[src/rtl/branch_outcome_queue.sv]
// Branch outcome queue: decouples execute-stage branch resolution from the
// global predictor's update port, and keeps saturating branch/mispredict stats.
module branch_outcome_queue #(
    parameter int DEPTH = 4
) (
    input  logic                     clk,
    input  logic                     rst_n,
    input  logic                     enq_valid,
    input  logic [31:0]              enq_pc,
    input  logic                     enq_taken,
    input  logic                     enq_predicted,
    output logic                     enq_ready,
    input  logic                     clear,
    input  logic                     pred_stall,
    output logic                     pred_write_en,
    output logic [31:0]              pred_pc,
    output logic                     pred_taken,
    output logic                     mispredict,
    output logic [$clog2(DEPTH):0]   occupancy,
    output logic [31:0]              branch_count,
    output logic [31:0]              mispredict_count
);

    localparam int PW = $clog2(DEPTH);
    localparam int CW = PW + 1;
    localparam logic [CW-1:0] FULL_COUNT = CW'(DEPTH);

    logic [31:0]   pc_mem_q    [DEPTH];
    logic          taken_mem_q [DEPTH];

    logic [PW-1:0] head_q, head_d;
    logic [PW-1:0] tail_q, tail_d;
    logic [CW-1:0] occ_q, occ_d;
    logic [31:0]   branch_count_q, branch_count_d;
    logic [31:0]   mispredict_count_q, mispredict_count_d;
    logic          mispredict_q, mispredict_d;

    logic          accept;
    logic          pop;
    logic          is_mispredict;

    assign enq_ready     = (occ_q != FULL_COUNT) & ~clear;
    assign pred_write_en = (occ_q != '0) & ~pred_stall & ~clear;
    assign accept        = enq_valid & enq_ready;
    assign pop           = pred_write_en;
    assign is_mispredict = enq_taken ^ enq_predicted;

    assign pred_pc          = pc_mem_q[head_q];
    assign pred_taken       = taken_mem_q[head_q];
    assign mispredict       = mispredict_q;
    assign occupancy        = occ_q;
    assign branch_count     = branch_count_q;
    assign mispredict_count = mispredict_count_q;

    // Next-state for pointers, occupancy and statistics; clear wins over push and pop.
    always_comb begin
        head_d             = head_q;
        tail_d             = tail_q;
        occ_d              = occ_q;
        branch_count_d     = branch_count_q;
        mispredict_count_d = mispredict_count_q;
        mispredict_d       = accept & is_mispredict;

        if (clear) begin
            head_d = '0;
            tail_d = '0;
            occ_d  = '0;
        end else begin
            if (pop) begin
                head_d = head_q + PW'(1);
            end
            if (accept) begin
                tail_d = tail_q + PW'(1);
            end
            case ({accept, pop})
                2'b10:   occ_d = occ_q + CW'(1);
                2'b01:   occ_d = occ_q - CW'(1);
                default: occ_d = occ_q;
            endcase
        end

        if (accept && (branch_count_q != '1)) begin
            branch_count_d = branch_count_q + 32'd1;
        end
        if (accept && is_mispredict && (mispredict_count_q != '1)) begin
            mispredict_count_d = mispredict_count_q + 32'd1;
        end
    end

    // Control state register; reset discards every queued entry at once.
    always_ff @(posedge clk or negedge rst_n) begin
        if (!rst_n) begin
            head_q             <= '0;
            tail_q             <= '0;
            occ_q              <= '0;
            branch_count_q     <= '0;
            mispredict_count_q <= '0;
            mispredict_q       <= 1'b0;
        end else begin
            head_q             <= head_d;
            tail_q             <= tail_d;
            occ_q              <= occ_d;
            branch_count_q     <= branch_count_d;
            mispredict_count_q <= mispredict_count_d;
            mispredict_q       <= mispredict_d;
        end
    end

    // Entry storage is left unreset; only the pointers decide what is valid.
    always_ff @(posedge clk) begin
        if (accept) begin
            pc_mem_q[tail_q]    <= enq_pc;
            taken_mem_q[tail_q] <= enq_taken;
        end
    end

endmodule
[config.mk]
export PLATFORM = ihp-sg13g2
export DESIGN_NAME = branch_outcome_queue
export DESIGN_NICKNAME = d
export VERILOG_FILES = /design/src/rtl/branch_outcome_queue.sv
export SDC_FILE = /design/constraint.sdc
export NUM_CORES = 1
export LEC_CHECK = 0
export BUFFER_PORTS_ARGS = -buffer_cell sg13g2_buf_2
export CAP_MARGIN = 20
export CORE_ASPECT_RATIO = 0.6
export CORE_MARGIN = 20
export CORE_UTILIZATION = 45
export CTS_BUF_LIST = sg13g2_buf_8
export DETAILED_ROUTE_END_ITERATION = 8
export HOLD_SLACK_MARGIN = 0.06
export PLACE_DENSITY = 0.69
export RECOVER_POWER = 100
export SYNTH_ARGS = -nofsm -noshare
export SYNTH_HDL_FRONTEND = slang
export SYNTH_SLANG_ARGS = --single-unit
[constraint.sdc]
create_clock -name clk -period 1.5 [get_ports clk]
set_clock_uncertainty 0.2 [all_clocks]
set_input_delay 0.075 -clock clk [delete_from_list [all_inputs] [get_ports clk]]
set_output_delay 0.075 -clock clk [all_outputs]
set_load 0.1 [all_outputs]
# Word-level counts from Yosys, hierarchy flattened
# Memory sizes are Yosys's and may differ from the RTL's.
# Index checks and enable logic that the tools add are counted.
# op_classes
div_mod_pow,0
magnitude_cmp,0
n_shift,0
n_mul,0
muxes,8
n_bitwise,8
reduce_logical,7
eq_ne,5
addsub,6
# op_table
cell,n
32-bit by 1-bit adder with 32-bit output (second input constant),2
32-bit != test (second input constant),2
2-bit 2-to-1 mux,4
3-bit case mux with 2 select lines,1
3-bit nonzero test,2
1-bit bitwise AND,5
2-bit by 1-bit adder with 2-bit output (second input constant),2
2-bit nonzero test,2
3-bit by 1-bit adder with 3-bit output (second input constant),1
1-bit logical AND,3
3-bit 2-to-1 mux,1
3-bit != test (second input constant),1
3-bit by 1-bit subtractor with 3-bit output (second input constant),1
2-bit by 1-bit == test with 1-bit output (second input constant),1
2-bit == test (second input constant),1
1-bit 2-to-1 mux,2
1-bit inverter,2
1-bit bitwise XOR,1
# totals
word_cells,42
out_inout_bits,103
latch_bits,0
mem_bits_rw,132
register_bits,72
memories,2
rom_bits,0
in_bits,39
# memory_table
name,words,width,rd,rd_ports_with_merged_regs,wr,line_no,source
pc_mem_q,4,32,1,0,1,28,logic [31:0] pc_mem_q [DEPTH];
taken_mem_q,4,1,1,0,1,29,logic taken_mem_q [DEPTH];

# Logic depth before layout (Yosys ltp)
# logic_depth
depth_word,6
mapped_depth,9
mapped_depth_nobuf,5

# Worst setup path before layout
# No wires, ideal clock.
# synth_timing
path_kind,flip-flop to flip-flop
start,"register occ_q[1], in the netlist occupancy[1]"
end,register head_q[1]
arrival_ns,2.127
t_required_ns,1.178
path_stages_with_launch,7
setup_slack_ns,-0.949
setup_time_ns,0.122
period_less_slack_ns,2.449
n_path_buf,1
path_cell_list,dfrbpq_1 -> buf_4 -> nor3_1 -> nor3_1 -> nand2_1 -> xor2_1 -> nor2_1
# synth_via
elab_chain_len,4
# synth_rtl
item,line_no,source
"start, declared",33,"logic [CW-1:0] occ_q, occ_d;"
"start signal, assigned",95,occ_q <= '0;
"start signal, assigned",102,occ_q <= occ_d;
3-bit nonzero test,43,assign pred_write_en = (occ_q != '0) & ~pred_stall & ~clear;
1-bit bitwise AND (2 in series),43,
via pred_write_en,15,"output logic pred_write_en,"
2-bit nonzero test (no line),n/a,
"end signal, assigned",93,head_q <= '0;
"end signal, assigned",100,head_q <= head_d;
"end, declared",31,"logic [PW-1:0] head_q, head_d;"
# The timed path passes the listed nets, and every way through them passes these cells.
# A chain may end at the register's enable or synchronous reset.

# Worst setup path after layout
# layout_timing
start,"register branch_count_q[10], in the netlist branch_count[10]"
end,"register branch_count_q[18], in the netlist branch_count[18]"
# layout_via
elab_chain_len,2
elab_cells_between_ends,3
classes_between,add/sub (1); eq/ne (1); reduce/logical (1)
# layout_rtl
item,line_no,source
"start, declared",34,"logic [31:0] branch_count_q, branch_count_d;"
"start signal, assigned",103,branch_count_q <= branch_count_d;
"parallel branches: the longest is 2 deep, another holds 32-bit by 1-bit adder with 32-bit output",n/a,
# Several ways; the timed one is not identified.

==> results_dict.tcl <==
set metrics [dict create \
    initial_core_util_pct 46.1 \
    relSlewSlack_pct 81.0 \
    ff2ff_path_depth 8 \
    wl_metal3_mm 14.7 \
    yosys.area.top_type_share_pct 58.6 \
    finalSetupTns_ns -0.00421 \
    power.leakage_nw 1070 \
    grt_usage_pct 7.20 \
    status "finished with violations" \
    cts_tree "built" \
    drv_fanout 0 \
    drt-initial-drc-count 228 \
    synth-seq-area-share_pct 58.6 \
    cp.arrival_ns 1.44 \
    synth_ff_type "dfrbpq_1" \
    stdcell_area_um2 22800 \
    antenna_cells 0 \
    final-hold-violation-count 0 \
    post-route-period-util_pct 100 \
    multi_input_area_um2 6670 \
    syn_area_per_cell_um2 24.5 \
    fmax_ghz 0.665 \
    die_h_um 191 \
    clock_latency_ns 0.26 \
    cts_buffers 31 \
    clock_sinks 204 \
    drv_slew 0 \
    p_seq_share_pct 57.6 \
    ir_drop_v 0.00855 \
    dieArea_um2 55600 \
    cts.clk_slew.worst_paths_ns 0.03 \
    crit_cells 8 \
    synth_top_cell_by_area "dfrbpq_1" \
    cpMostUsedCell "buf_1" \
    slowest_delay_ns 0.19 \
    drc 0 \
    wl_metal4_um 232 \
    dpl-instance-area_um2 21200 \
    p_clk_share_pct 18.3 \
    vias 6199 \
    crit_fanout 5 \
    grt_max_degree 9 \
    synth_area_um2 17000 \
    sw_frac_of_total_pct 23.4 \
    taps 0 \
    timing.hold.ws_ns 0.0796 \
    vias_per_cell 5.57 \
    min_period_ns 1.50 \
    synthTopCellsByArea "dfrbpq_1, mux2_1, mux4_1, xnor2_1, xor2_1" \
    cap_violations 0 \
    hold_class "reg2reg" \
    dp_hpwl_mm 23.6 \
    cts_max_path_buffers 3 \
    wl_per_cell_um 27.7 \
    crit_type "reg2reg" \
    synthTopCellsByCount "dfrbpq_1, mux2_1, mux4_1" \
    ioPinCount 142 \
    first_pass_iters 4 \
    die_w_um 291 \
    layout_setup_ws_ns -0.00421 \
    power_density_nw_per_um2 706 \
    crit_slowest_cell "and4_1" \
    yosysMostFrequentCell "dfrbpq_1" \
    antenna_found_initial 0 \
    grt_setup_unrepaired "true" \
    portBuffers 141 \
    regArea_um2 10100 \
    grt_pass1_wl_mm 47.5 \
    worst_pin_slew_ns 0.477 \
    p_int_mw 12.3 \
    drive_gt1_share_pct 23.5 \
    num-nets-final 1151 \
    netlist_instances 697 \
    synth.distinct_cells 36 \
    combPwrFrac_pct 24.0 \
    yosys_register_bits 204 \
    hold_depth 1 \
    drtAntennaViolNets 0 \
    overflow 0 \
    htreeDepth 2 \
    cts_root_buf "buf_8" \
    cp-start-kind "flip-flop" \
    setup_viol 1 \
    grt_pass1_vias 6939 \
    cp-end-kind "flip-flop" \
    row_count 39 \
    num-fill-cells 1802 \
    cp_data_required_time_ns 1.44 \
    crit_chain "and4_1 -> buf_1 -> and3_2 -> nand4_1 -> buf_2 -> buf_1 -> nor3_2 -> xor2_1" \
    gp_congestion 0.509 \
    area_growth_pct 33.9 \
    finalWirelength_mm 30.8 \
    cp_num_buf_inv 3 \
    coreArea_um2 37000 \
    p_sw_mw 3.77 \
    violations "negative setup slack" \
    metal2_length_mm 15.9 \
    path_delay_family "simple AND/OR/NAND/NOR gates" \
    yosysWarnings 1 \
]
-- path summary, 6_finish.rpt --
| kind | startpoint | slack, ns | to |
|---|---|---|---|
| min in group asynchronous | rst_n | 0.23 | mispredict_count[12] |
| max in group asynchronous | rst_n | 0.34 | branch_count[13] |
| worst min-delay path | branch_count[21] | 0.08 | branch_count[21] |
| worst max-delay path | branch_count[10] | -0.004 | branch_count[18] |
| worst max register to register | branch_count[10] | -0.004 | branch_count[18] |
| worst min register to register | branch_count[21] | 0.08 | branch_count[21] |
-- metal layers --
layer / track usage (%) / vias to the layer above / part of all wire, %
Metal1: - / 3403 / -
Metal2: 16.5 / 2763 / 52
Metal3: 12.7 / 33 / 48
Metal4: 0 / 0 / 0.75
Metal5: 0 / - / 0
-- kinds of logic after synthesis --
logic type             after synthesis  synth area share [%]
AO/OA/AOI/OAI                       25                  1.41
XOR/XNOR                            49                  4.17
buffers and inverters               68                  3.46
flip-flops                         204                  58.6
multiplexers                       172                  22.2
other                                1                0.0426
AND/OR/NAND/NOR                    178                  10.1
-- final cells by class --
| cell class | instances | share of cell area [%] |
|---|---|---|
| Sequential cell | 204 | 44.3 |
| Multi-Input combinational cell | 424 | 29.3 |
| Tie cell | 132 | 4.20 |
| Timing Repair Buffer | 300 | 18.3 |
| Clock buffer | 33 | 3.41 |
| Clock inverter | 1 | 0.0477 |
| Inverter | 19 | 0.461 |
-- power groups by stage --
| stage | clock, mW | sequential [mW] | combinational [mW] |
|---|---|---|---|
| 2_1_floorplan | 0 | 9.64 | 2.02 |
| 3_3_place_gp | 0 | 9.33 | 3.81 |
| 3_5_place_dp | 0 | 9.36 | 3.83 |
| 4_1_cts | 3.01 | 9.29 | 3.93 |
| 5_1_grt | 3.19 | 9.38 | 4.04 |
| 6_report | 2.95 | 9.27 | 3.87 |
-- metrics by stage --
stage | setup slack (ns) | std cells | power (mW) | utilization (%)
floorplan | -0.203 | 828 | 11.7 | -
global placement | -0.0487 | 1017 | 13.1 | 57.2
detailed placement | -0.0120 | 1017 | 13.2 | 57.2
CTS | 0.00816 | 1096 | 16.2 | 61.4
global route | -0.0956 | 1113 | 16.6 | 61.6
finish | -0.00421 | 1113 | 16.1 | 61.6
-- what timing repair did --
item	CTS	global route
pin swaps	2	14
hold buffers	44	0
setup buffers	1	17
resized for setup	9	23
hold endpoints to repair	166	0
endpoints found under the setup margin	44	63
-- state kept, by name, indices dropped and copies added (netlist names) --
name              count
head_q                2
occupancy             3
branch_count         32
mispredict_count     32
tail_q                2
pc_mem_q            128
mispredict            1
taken_mem_q           4
-- cell usage in the layout, fill, tap and decap left out, drive strengths merged, types with 6 or more instances in the layout --
cell / n
a21oi: 15
and2: 14
and3: 6
and4: 10
buf: 289
dfrbpq: 204
dlygate4sd3: 44
inv: 20
mux2: 139
mux4: 33
nand2: 24
nand2b: 8
nand3: 26
nand4: 19
nor2: 23
nor2b: 6
nor3: 22
nor4: 9
o21ai: 7
tiehi: 132
xnor2: 25
xor2: 24
Note: power is estimated with default switching activity, not from simulation.
